### src/rtl/uc_loader_pkg.sv
// Shared types and constants for the unit-clause load path.
//   uc_arb_t     : arbiter phase encoding
//   uc_ld_t      : uc_loader FSM states
//   LIT_IDX_MAX  : largest legal variable index
//   LIT_W        : signed literal width, derived from LIT_IDX_MAX
//   lit_in_range : nonzero and |lit| <= LIT_IDX_MAX
package uc_loader_pkg;

  localparam int LIT_IDX_MAX = 1000;
  localparam int LIT_W       = $clog2(LIT_IDX_MAX) + 1;

  typedef enum logic [1:0] {
    UC_ARB_LOAD,
    UC_ARB_RUN,
    UC_ARB_CONFLICT
  } uc_arb_t;

  typedef enum logic [1:0] {
    IDLE,
    REQ,
    WAIT,
    FIN
  } uc_ld_t;

  // Magnitude is formed one bit wider so the most-negative literal
  // does not wrap back to itself when negated.
  function automatic logic lit_in_range(input logic signed [LIT_W-1:0] lit);
    logic signed [LIT_W:0] ext;
    logic        [LIT_W:0] mag;
    ext = {lit[LIT_W-1], lit};
    mag = ext[LIT_W] ? unsigned'(-ext) : unsigned'(ext);
    return (lit != '0) && (mag <= (LIT_W+1)'(LIT_IDX_MAX));
  endfunction

endpackage

### src/rtl/uc_loader.sv
// uc_loader: fetches the initial unit-clause literal list from memory and
// streams range-checked literals to the unit-clause arbiter.
//
// Ports:
//   clk, rst                 clock, synchronous active-high reset
//   start                    begin a load (sampled only in IDLE)
//   base_addr, uc_count      list address / length, captured on start
//   mem_req_valid/ready/addr read request port (one request outstanding)
//   mem_rsp_valid/data       read response port (signed literal)
//   mem2uca_valid, mem2uca   accepted literal toward the arbiter, 1 cycle each
//   mem2uca_done             end-of-list pulse
//   busy                     not IDLE
//   err                      sticky: an invalid literal was dropped
//
// Build option: UC_LOADER_ZERO_TERM_EN makes a zero literal terminate the
// list early (uc_count becomes an upper bound) instead of being an error.
module uc_loader
  import uc_loader_pkg::*;
#(
  parameter int ADDR_W = 16
) (
  input  logic                    clk,
  input  logic                    rst,
  input  logic                    start,
  input  logic [ADDR_W-1:0]       base_addr,
  input  logic [ADDR_W-1:0]       uc_count,
  output logic                    mem_req_valid,
  input  logic                    mem_req_ready,
  output logic [ADDR_W-1:0]       mem_req_addr,
  input  logic                    mem_rsp_valid,
  input  logic signed [LIT_W-1:0] mem_rsp_data,
  output logic                    mem2uca_valid,
  output logic signed [LIT_W-1:0] mem2uca,
  output logic                    mem2uca_done,
  output logic                    busy,
  output logic                    err
);

  uc_ld_t                  state_q, state_d;
  logic [ADDR_W-1:0]       addr_r, addr_d;
  logic [ADDR_W-1:0]       rem_r, rem_d;
  logic                    err_r, err_d;
  logic                    val_r, val_d;
  logic signed [LIT_W-1:0] lit_r, lit_d;

  always_ff @(posedge clk) begin
    if (rst) begin
      state_q <= IDLE;
      addr_r  <= '0;
      rem_r   <= '0;
      err_r   <= 1'b0;
      val_r   <= 1'b0;
      lit_r   <= '0;
    end else begin
      state_q <= state_d;
      addr_r  <= addr_d;
      rem_r   <= rem_d;
      err_r   <= err_d;
      val_r   <= val_d;
      lit_r   <= lit_d;
    end
  end

  always_comb begin
    state_d = state_q;
    addr_d  = addr_r;
    rem_d   = rem_r;
    err_d   = err_r;
    val_d   = 1'b0;
    lit_d   = lit_r;
    case (state_q)
      IDLE: begin
        if (start) begin
          addr_d  = base_addr;
          rem_d   = uc_count;
          err_d   = 1'b0;
          state_d = (uc_count == '0) ? FIN : REQ;
        end
      end
      REQ: begin
        if (mem_req_ready) state_d = WAIT;
      end
      WAIT: begin
        if (mem_rsp_valid) begin
          addr_d  = addr_r + ADDR_W'(1);
          rem_d   = rem_r - ADDR_W'(1);
          state_d = (rem_r == ADDR_W'(1)) ? FIN : REQ;
`ifdef UC_LOADER_ZERO_TERM_EN
          if (mem_rsp_data == '0) begin
            state_d = FIN;
          end else
`endif
          if (lit_in_range(mem_rsp_data)) begin
            val_d = 1'b1;
            lit_d = mem_rsp_data;
          end else begin
            err_d = 1'b1;
          end
        end
      end
      FIN: begin
        // Hold here while the final literal is on the output so that
        // done lands in the following cycle, never alongside valid.
        if (!val_r) state_d = IDLE;
      end
      default: state_d = IDLE;
    endcase
  end

  assign mem_req_valid = (state_q == REQ);
  assign mem_req_addr  = addr_r;
  assign mem2uca_valid = val_r;
  assign mem2uca       = lit_r;
  assign mem2uca_done  = (state_q == FIN) && !val_r;
  assign busy          = (state_q != IDLE);
  assign err           = err_r;

endmodule

### config.mk
export PLATFORM = ihp-sg13g2
export DESIGN_NAME = uc_loader
export DESIGN_NICKNAME = d
export VERILOG_FILES = /design/src/rtl/uc_loader_pkg.sv /design/src/rtl/uc_loader.sv
export SDC_FILE = /design/constraint.sdc
export NUM_CORES = 1
export LEC_CHECK = 0
export BUFFER_PORTS_ARGS = -buffer_cell sg13g2_buf_2
export CAP_MARGIN = 20
export CORE_MARGIN = 25
export CORE_UTILIZATION = 55
export CTS_CLUSTER_DIAMETER = 150
export DETAILED_ROUTE_END_ITERATION = 6
export PLACE_DENSITY_LB_ADDON = 0.25
export SYNTH_ARGS = -nofsm -noshare
export SYNTH_HDL_FRONTEND = slang
export SYNTH_SLANG_ARGS = --single-unit
### constraint.sdc
create_clock -name clk -period 2.6 [get_ports clk]
set_input_delay 0.78 -clock clk [delete_from_list [all_inputs] [get_ports clk]]
set_output_delay 0.78 -clock clk [all_outputs]
set_load 0.03 [all_outputs]
== Word level (Yosys, flattened, before mapping) ==
Cells that the tools add are included.

* Reduce and logical (&&, ||, !) cells: 13
* Multipliers: 0
* Bitwise operators: 2
* Add/subtract/negate cells: 3
* Equal/unequal tests: 9
* Div/mod/pow operators: 0
* Order comparisons: 1
* Shift-type cells: 0
* Multiplexer cells: 19

{| class="wikitable"
|+ Operator list
! kind !! count
|-
| 16-bit 2-to-1 mux || 4
|-
| 16-bit one-hot mux with 2 select lines || 2
|-
| 16-bit by 1-bit adder with 16-bit output (second input constant) || 1
|-
| 16-bit by 1-bit equality test with 1-bit output (second input constant) || 1
|-
| 16-bit zero test || 1
|-
| 16-bit by 1-bit subtractor with 16-bit output (second input constant) || 1
|-
| 12-bit by 10-bit less-or-equal comparator with 1-bit output (second input constant) || 1
|-
| 12-bit 2-to-1 mux || 1
|-
| 2-bit 2-to-1 mux || 6
|-
| 11-bit negation with 12-bit output || 1
|-
| 11-bit nonzero test || 1
|-
| 2-bit != test (second input constant) || 4
|-
| 2-bit one-hot mux with 4 select lines || 1
|-
| 4-bit AND reduction || 2
|-
| 3-bit AND reduction || 2
|-
| 2-bit equality test (second input constant) || 2
|-
| 1-bit 2-to-1 mux || 4
|-
| 2-bit nonzero test || 2
|-
| 3-bit OR reduction || 1
|-
| 2-bit by 1-bit equality test with 1-bit output (second input constant) || 1
|-
| 1-bit logical AND || 2
|-
| 2-bit zero test || 1
|-
| 2-bit by 1-bit != test with 1-bit output (second input constant) || 1
|-
| 1-bit inverter || 2
|-
| 2 further kinds || 2
|}

* Word-level logic and storage cells: 53
* RAM bits: 0
* Output and inout bits: 32
* Bits in latches: 0
* Memories: 0
* Bits in registers: 47
* Input bits: 48
* Memory bits (read-only): 0

== Logic depth before layout (Yosys ltp) ==
Gate-level depths: netlist (run 1).

* Word-level depth: 7
* Gate-level depth with buffers: 8
* Depth with buffers taken out: 5

== Least setup slack after synthesis (run 1) ==
Ideal clock, no wire load.

* Kind: in2reg
* Start: input port mem_rsp_data[0]
* End: register lit_r[2] (netlist: mem2uca[2])
* Buffers on the path: 1
* Required time: 2478 ps
* Cell stages on the path: 5
* Arrival: 1590 ps
* Setup time: 122 ps
* Path slack: 888 ps
* Cell sequence: nor4_1 > nor4_1 > nor4_2 > buf_4 > mux2_1

* Longest elaborated chain between the ends: 5
* Elaborated cells between the ends (all ways): 6
* Classes of those cells: 1 x add/sub; 1 x order compare; 1 x mux; 3 x reduce/logical

{| class="wikitable"
|+ Ends and longest elaborated chain
! item !! RTL line !! RTL
|-
| start, declared || uc_loader.sv:31 || <nowiki>input logic signed [LIT_W-1:0] mem_rsp_data,</nowiki>
|-
| 11-bit negation with 12-bit output || uc_loader_pkg.sv:31 || <nowiki>mag = ext[LIT_W] ? unsigned'(-ext) : unsigned'(ext);</nowiki>
|-
| 12-bit 2-to-1 mux || uc_loader_pkg.sv:31 ||
|-
| 12-bit by 10-bit less-or-equal comparator with 1-bit output || uc_loader_pkg.sv:32 || <nowiki>return (lit != '0) && (mag <= (LIT_W+1)'(LIT_IDX_MAX));</nowiki>
|-
| 1-bit logical AND * || uc_loader_pkg.sv:32 ||
|-
| 3-bit AND reduction (no line) * || -- ||
|-
| end signal, assigned || uc_loader.sv:60 || <nowiki>lit_r <= lit_d;</nowiki>
|-
| end, declared || uc_loader.sv:44 || <nowiki>logic signed [LIT_W-1:0] lit_r, lit_d;</nowiki>
|}

Every way passes the cells marked *; elsewhere a longest branch is shown, timed or not.
A chain may end at the register's enable or synchronous reset.

== Worst setup path after layout (run 1) ==
* Start: input port mem_rsp_data[0]
* End: register lit_r[6] (netlist: mem2uca[6])

Same word-level chain as after synthesis.

==> run metrics, run 1 <==
Startpoint Class=primary input; Fillers=540; gr ovfl total=0; combinational share of power=22.9%; max-fanout violation count=0; Clock Path Buffers=2; Simple-Gate Fraction of Synth Area=27.4%; n_diodes=0; initial antenna violation count=0; routed len/inst=24.8 um; status=finished clean; Worst-path clk slew=0.05 ns; DP Wirelength=10100 um; Detailed Routing Iterations Pass 1=4; routed wire length=12500 um; later-pin clock latency in the skew report=0.23 ns; htree depth=3; Max-Slew Margin vs Limit=81.2%; dpl cells=495; Crit path arrival time=1.98 ns; Cells after Synth=365; register bit total from synthesis=47; Clk pwr share=15.9%; Sw Ratio=25.2%; register area share after synthesis=41.9%; Tap Count=0; largest family of logic cells by synthesized area=simple AND/OR/NAND/NOR gates; layout cell share with drive strength beyond 1=20.2%; die area=22500 sq um; CTS Buf Count=9; hold_buf cts=0; unrepaired setup endpoints after global routing=false; Synth area leaders=dfrbpq_1 42%, o21ai_1 6.9%, mux2_1 5.6%; number of global-route vias before repair=3114; Buffers on Ports=79; DR WL Metal4=687 um; CP Capture Type=register; Post-DRT Antenna Nets=0; CP max FO=7; Post-route DRC=0; Fmax=534 MHz; leading area contributor after synthesis=dfrbpq_1; First DRT Iteration DRCs=183; Yosys cell types=33; period utilization=72.0%; Metal3 wire length=5010 um; fin crit period=1.87 ns; Total GRT Usage=7.85%; post-synthesis mux area share=5.61%; Slew Limit Fails=0; Worst-Margin Slew=0.472 ns; final setup fails=0; Nets=554; Via density=5.99; Metal2 WL=6760 um; vias=3026; leakage power=217 nW; NetSw=0.000462 W; Chip Width=150 um; total negative slack=0 ns; routability cong.=0.540; post-synth top area share=41.9%; TritonCTS clock tree=built; final core occ=68.2%; chip height=150 um; core box area=9770 sq um; cell internal pwr=0.00137 W; hold crit path type=reg2reg; register share of total power=61.3%; CTS Sinks=47; Ports=80; root buf cell=buf_4; count leader, synth=dfrbpq_1; CP Class=in2reg; Worst Path Required=2.71 ns; compound-gate portion of the synthesized area=18.2%; Cell Area, Synth=5490 sq um; xor/xnor cell area share of the yosys netlist=0%; # Post-CTS Setup Buffers=0; initial core utilization=56.3%; Worst Clk Skew=0.00772 ns; first-pass GRT wire length=19800 um; post_cts resized=0; fin cells=505; YS warnings=1; Max Cap Violations=0; Mapped Avg Cell Area=15.1 sq um; Final Hold Fails=0; Post-synth top cells=47 x dfrbpq_1, 42 x o21ai_1, 29 x nor2b_1; pwr dens=275 nW/um^2; Max IR drop VDD=2.10 mV; row cnt=26; Synth Flop Type=dfrbpq_1; Area growth, synth to finish=21.2%; largest net degree at the start of global routing=9
layer usage:
layer	GRT usage (%)	vias up	share of wire (%)
Metal1	-	1576	-
Metal2	21.2	1337	54
Metal3	11.0	108	40
Metal4	0.438	5	5.5
Metal5	0	-	0.37
cell usage in the layout, fill, tap and decap left out, types with 9 or more instances in the layout:
| cell | n |
|---|---|
| nor2b_1 | 29 |
| buf_4 | 9 |
| mux2_1 | 17 |
| a21o_1 | 9 |
| tiehi | 47 |
| buf_2 | 82 |
| nor4_1 | 14 |
| nor2_1 | 22 |
| nand3_1 | 12 |
| a221oi_1 | 11 |
| inv_1 | 21 |
| nand2_1 | 15 |
| o21ai_1 | 42 |
| nor3_1 | 15 |
| and2_1 | 12 |
| buf_1 | 30 |
| dfrbpq_1 | 47 |
| a21oi_1 | 25 |
kinds of logic after synthesis:
logic type	count (synthesis)
buffers and inverters	48
and+or+nand+nor	155
muxes	17
other	1
DFF	47
AOI/OAI and AO/OA	97
per-stage QoR:
stage	hold slack (ns)	setup WS (ns)	total power [W]	instance area [sq um]
3_3_place_gp	0.293	0.522	0.00154	6520
6_report	0.315	0.727	0.00183	6660
2_1_floorplan	0.292	0.888	0.00142	5830
4_1_cts	0.315	0.736	0.00184	6660
5_1_grt	0.324	0.617	0.00192	6660
3_5_place_dp	0.300	0.500	0.00155	6520
final cells by class:
cell class	count	area (sq um)	area share, %
Multi-Input combinational cell	269	2810	42.2
Timing Repair Buffer	112	962	14.4
Tie cell	47	341	5.12
Inverter	20	109	1.63
Clock buffer	9	131	1.96
Sequential cell	47	2300	34.6
Clock inverter	1	5.44	0.0817
state kept, by name, summed over array words and instances, names as in the netlist:
signal,cells
state_q,2
mem2uca,11
mem_req_addr,16
mem2uca_valid,1
rem_r,16
err,1
worst max-delay path, cell delays in order:
cell	delay, ns
buf_2	0.06
nor4_1	0.21
nor4_1	0.13
nor4_2	0.33
buf_1	0.27
mux2_1	0.20
worst paths after layout:
path / startpoint / to / slack, ns / cells past startpoint
setup / recovery: mem_rsp_data[0] / mem2uca[6]$_SDFFE_PP0P_ / 0.73 / 6
hold / removal: mem_req_addr[5]$_SDFFE_PP0P_ / mem_req_addr[5]$_SDFFE_PP0P_ / 0.31 / 2
setup reg to reg: mem_req_addr[0]$_SDFFE_PP0P_ / mem_req_addr[15]$_SDFFE_PP0P_ / 1.04 / 5
hold reg to reg: mem_req_addr[5]$_SDFFE_PP0P_ / mem_req_addr[5]$_SDFFE_PP0P_ / 0.31 / 2
power by group through the flow:
stage	Combinational [W]	Sequential, W	Clock [W]
final	0.000419	0.00112	0.000290
after global routing	0.000464	0.00113	0.000326
after CTS	0.000419	0.00112	0.000298
after detailed placement	0.000417	0.00114	0
after global placement	0.000409	0.00113	0
after floorplan	0.000267	0.00116	0
No activity file was read; power rests on OpenSTA's default activity.
==> inputs of run 2 (changes only) <==
==> constraint.sdc (replaced) <==
create_clock -name clk -period 1.8 [get_ports clk]
set_input_delay 0.54 -clock clk [delete_from_list [all_inputs] [get_ports clk]]
set_output_delay 0.54 -clock clk [all_outputs]
set_load 0.03 [all_outputs]
==> run metrics, run 2 (same netlist as run 1, synthesis figures left out) <==
status=finished clean; Levels on crit path=4; Design Area, Final=6730 sq um; Worst Clk Skew=0.00625 ns; period utilization=85.9%; final core occ=68.9%; slowest CP cell=dfrbpq_1; Slew Limit Fails=0; Post-DRT Antenna Nets=0; Ports=80; die area=22500 sq um; row cnt=26; Chip Width=150 um; max-fanout violation count=0; first-pass GRT wire length=20000 um; Clock Path Buffers=2; First DRT Iteration DRCs=326; global routing usage on Metal4=0.0834%; Nets=563; TritonCTS clock tree=built; Hold Path Stages=2; Post-route DRC=0; grt Metal3 use=10.8%; fin crit period=1.55 ns; hold crit path type=reg2reg; Area growth, synth to finish=22.5%; Crit path arrival time=1.01 ns; leakage power=222 nW; CP Class=reg2out; Startpoint Class=register; gr ovfl total=0; vias=3082; largest net degree at the start of global routing=9; initial antenna violation count=0; root buf cell=buf_4; Worst Path Required=1.26 ns; CP Capture Type=primary output; Final Hold Fails=0; Critical Path Most Common Cell=buf_1; total negative slack=0 ns; htree depth=3; layout cell share with drive strength beyond 1=19.6%; GR peak layer=Metal2; # Post-CTS Setup Buffers=0; later-pin clock latency in the skew report=0.23 ns; Pwr Total=0.00265 W; Max Cap Violations=0; final setup fails=0; post_cts resized=0; number of global-route vias before repair=3051; routability cong.=0.536; pwr dens=394 nW/um^2; area post-placement=6590 sq um; unrepaired setup endpoints after global routing=false; Tap Count=0; Total GRT Usage=7.94%; R2R cell count=6; Detailed Routing Iterations Pass 1=4; chip height=150 um; DP Wirelength=10500 um; CP bufs+invs=3; Worst-path clk slew=0.05 ns; CTS Sinks=47; Via density=6.00; Fmax=647 MHz; most frequent cells in the layout=80 x buf_2, 47 x dfrbpq_1, 47 x tiehi; Metal2 usage in global routing=22.3%; hold_buf cts=0; CP max FO=7; commonest non-fill, non-tap cell in the layout=buf_2; CP cell instances=buf_1, buf_1, and2_1, buf_2; Max-Slew Margin vs Limit=87.4%; CP delay by family, top=buffers and inverters; Worst path max stage delay=0.23 ns; routed wire length=12800 um; CTS Buf Count=9; core box area=9770 sq um; routed len/inst=24.9 um; Worst-Margin Slew=0.316 ns; Max IR drop VDD=4.88 mV; n_diodes=0; Buffers on Ports=79; initial core utilization=56.3%; final hold slack=0.316 ns
## run 2: changes by cell type in the layout (fill, tap and decap cells not counted), sizes merged
cell,before,now
buf,121,130
## run 2: path summary, 6_finish.rpt
check,start,endpoint,slack (ns)
max,state_q[1]$_SDFFE_PP0P_,mem2uca_done,0.25
min,err$_SDFFE_PP0P_,err$_SDFFE_PP0P_,0.32
max reg2reg,mem_req_addr[1]$_SDFFE_PP0P_,mem_req_addr[7]$_SDFFE_PP0P_,0.39
min reg2reg,err$_SDFFE_PP0P_,err$_SDFFE_PP0P_,0.32
## run 2: layer usage
metal   wire length (um)  up-vias  part of all wire (%)
Metal5                 0        -                     0
Metal4               492        0                   3.8
Metal3              5070      101                    40
Metal2              7230     1387                    57
Metal1                 -     1594                     -
## run 2: worst min-delay path: cells and delay by family (launching register included)
kind	cells	cell delay, ns
flops	1	0.18
compound gates	1	0.06
buf+inv	1	0.03
## run 2: layout make-up
cell class,count,area (sq um)
clock buffers,9,131
clock inverters,1,5.44
fillers,499,3040
inverters,20,109
multi-input cells,269,2810
flip-flops and latches,47,2300
tie cells,47,341
repair buffers,121,1030
## run 2: through the flow
stage,cells,setup slack [ns]
floorplan,411,0.328
global placement,504,0.141
detailed placement,504,0.0741
CTS,514,0.216
global route,514,0.140
finish,514,0.253
## run 2: report_power, final
part / total, W / internal [W] / switching (W)
Combinational: 0.000615 / 0.000248 / 0.000366
Clock: 0.000413 / 0.000186 / 0.000227
Sequential: 0.00162 / 0.00155 / 0.0000729
==> inputs of run 3 (changes only) <==
--- a/config.mk
+++ b/config.mk
@@ -5,12 +5,14 @@
 export SDC_FILE = /design/constraint.sdc
 export NUM_CORES = 1
 export LEC_CHECK = 0
+export ABC_AREA = 1
 export BUFFER_PORTS_ARGS = -buffer_cell sg13g2_buf_2
 export CAP_MARGIN = 20
 export CORE_MARGIN = 25
-export CORE_UTILIZATION = 55
+export CORE_UTILIZATION = 49
 export CTS_CLUSTER_DIAMETER = 150
 export DETAILED_ROUTE_END_ITERATION = 6
+export GPL_ROUTABILITY_DRIVEN = 1
 export PLACE_DENSITY_LB_ADDON = 0.25
 export SYNTH_ARGS = -nofsm -noshare
 export SYNTH_HDL_FRONTEND = slang
==> constraint.sdc (replaced) <==
create_clock -name clk -period 1.28 [get_ports clk]
set_input_delay 0.384 -clock clk [delete_from_list [all_inputs] [get_ports clk]]
set_output_delay 0.384 -clock clk [all_outputs]
set_load 0.03 [all_outputs]
==> run metrics, run 3 <==
status=complete, but fails checks; violations in the final reports=setup timing; Worst Clk Skew=0.00602 ns; Simple-Gate Fraction of Synth Area=18.6%; area post-placement=6570 sq um; hold_sp=err$_SDFFE_PP0P_; Final Hold Fails=0; number of global-route vias before repair=3032; CP bufs+invs=2; Crit path arrival time=1.53 ns; Fillers=495; top sig layer=Metal4; Total GRT Usage=7.32%; row cnt=26; Synth Flop Type=dfrbpq_1; n_diodes=0; Nets=609; Post-DRT Antenna Nets=0; initial core utilization=50.8%; routed wire length=12200 um; vias=3023; Metal2 WL=6600 um; first-pass GRT wire length=18600 um; core box area=9860 sq um; DR WL Metal4=461 um; Fmax=705 MHz; commonest non-fill, non-tap cell in the layout=buf_2; Post-route DRC=0; CP delay by family, top=simple AND/OR/NAND/NOR gates; Area growth, synth to finish=40.5%; final setup fails=7; post-synth top area share=46.0%; Clock Path Buffers=2; Hold Path Stages=2; Max-Slew Margin vs Limit=92.3%; routed len/inst=21.6 um; routability cong.=0.499; Synth area leaders=dfrbpq_1 46%, o21ai_1 11%, a21oi_1 8.0%; initial antenna violation count=0; chip height=151 um; largest net degree at the start of global routing=9; Design Area, Final=7030 sq um; Tap Count=0; unrepaired setup endpoints after global routing=true; Worst-Margin Slew=0.192 ns; WHS Endpoint=err$_SDFFE_PP0P_; Max IR drop VDD=4.39 mV; register area share after synthesis=46.0%; Metal3 wire length=5150 um; Post-synth top cells=60 x o21ai_1, 51 x inv_1, 47 x dfrbpq_1; CP Capture Type=register; DP Wirelength=9800 um; Worst path max stage delay=0.20 ns; Cells after Synth=358; R2R cell count=10; CP max FO=2; First DRT Iteration DRCs=212; Chip Width=151 um; Slew Limit Fails=0; CP Class=reg2reg; layout cell share with drive strength beyond 1=26.3%; Worst-path clk slew=0.05 ns; gr ovfl total=0; R2R Path Start=mem_req_addr[1]$_SDFFE_PP0P_; most frequent cells in the layout=86 x buf_2, 74 x buf_1, 60 x o21ai_1; largest family of logic cells by synthesized area=compound AO/OA/AOI/OAI gates; Pwr Total=0.00410 W; htree depth=3; hold crit path type=reg2reg; fin crit period=1.42 ns; count leader, synth=o21ai_1; compound-gate portion of the synthesized area=24.4%; leakage power=215 nW; YS warnings=1; Mapped Avg Cell Area=14.0 sq um; post-route setup slack=-0.138 ns; die area=22800 sq um; later-pin clock latency in the skew report=0.23 ns; final hold slack=0.287 ns; pwr dens=583 nW/um^2; TritonCTS clock tree=built; leading area contributor after synthesis=dfrbpq_1; Worst Path Required=1.39 ns; Max Cap Violations=0; CTS Buf Count=9; Detailed Routing Iterations Pass 1=4; final core occ=71.3%; max-fanout violation count=0; slowest CP cell=dfrbpq_2; Cell Area, Synth=5000 sq um; pre-CTS setup slack=-0.187 ns; reg2reg setup slack=-0.14 ns; post-synthesis mux area share=0%; Ports=80; CTS Sinks=47; register bit total from synthesis=47; root buf cell=buf_4; xor/xnor cell area share of the yosys netlist=1.45%; Yosys cell types=30; Via density=5.34; Reg2Reg Capture Point=mem_req_addr[12]$_SDFFE_PP0P_; CP cell instances=nand2_2, nor3_2, nand4_1, nor3_2, nand4_1, buf_1, buf_1, xnor2_1, a21o_1, a21oi_2; Buffers on Ports=79; Startpoint Class=register; period utilization=111%
run 3: cell types whose count changed after synthesis, moves of 5 or more:
cell and delta:
a21oi_1 +19, a22oi_1 -7, and2_1 -10, buf_1 -6, inv_1 +31, mux2_1 -17, nand2_1 +20, nor2b_1 -26
nor4_1 -8, nor4_2 -5, o21ai_1 +18
run 3: layout make-up:
type	instances	area (sq um)	share of cell area, %
Multi-Input combinational cell	237	2330	33.2
Clock inverter	1	5.44	0.0774
Clock buffer	15	174	2.48
Inverter	53	330	4.70
Sequential cell	47	2320	32.9
Timing Repair Buffer	166	1530	21.8
Tie cell	47	341	4.85
run 3: tightest hold or removal path: stages, from the launching register on:
cell and delay (ns):
dfrbpq_1 0.18, a21oi_1 0.05, nor2_1 0.03
run 3: stage by stage:
step / instances / setup TNS, ns
floorplan: 404 / -0.706
global placement: 538 / -3.39
detailed placement: 538 / -4.52
CTS: 557 / -0.743
global route: 566 / -2.49
finish: 566 / -0.770
run 3: per-layer routing:
layer	global-route usage [%]	vias up
Metal1	-	1620
Metal2	19.0	1316
Metal3	11.0	87
Metal4	0.185	0
Metal5	0	-
run 3: where the power goes:
part,switching (W),internal (W),total [W]
Sequential,0.0000919,0.00224,0.00233
Clock,0.000349,0.000314,0.000663
Combinational,0.000637,0.000475,0.00111
run 3: how the worst max path moves through the flow:
stage | from | cells after the start | end
after floorplan | mem_req_addr[1]$_SDFFE_PP0P_ | 11 | mem_req_addr[15]$_SDFFE_PP0P_
after global placement | mem_rsp_valid | 9 | rem_r[9]$_SDFFE_PP0P_
after detailed placement | mem_rsp_valid | 10 | rem_r[10]$_SDFFE_PP0P_
after CTS | mem_req_addr[1]$_SDFFE_PP0P_ | 11 | mem_req_addr[13]$_SDFFE_PP0P_
after global routing | mem_req_addr[1]$_SDFFE_PP0P_ | 11 | mem_req_addr[15]$_SDFFE_PP0P_
final | mem_req_addr[1]$_SDFFE_PP0P_ | 10 | mem_req_addr[12]$_SDFFE_PP0P_
run 3: timing repair:
| action | 4_1_cts | 5_1_grt |
|---|---|---|
| gates resized for setup | 4 | 34 |
| setup buffers | 21 | 10 |
| hold buffers | 0 | 0 |
| hold endpoints to repair | 0 | 0 |
| cloned | 0 | 0 |
| pin swaps | 6 | 9 |
| endpoints found under the setup margin | 11 | 35 |
run 3: logic make-up (layout without fill, tap and decap cells):
| kind of cell | count (synthesis) | count (layout) |
|---|---|---|
| compound gates | 124 | 124 |
| xor+xnor | 5 | 5 |
| buf+inv | 73 | 235 |
| flops | 47 | 47 |
| other cells | 1 | 47 |
| simple gates | 108 | 108 |
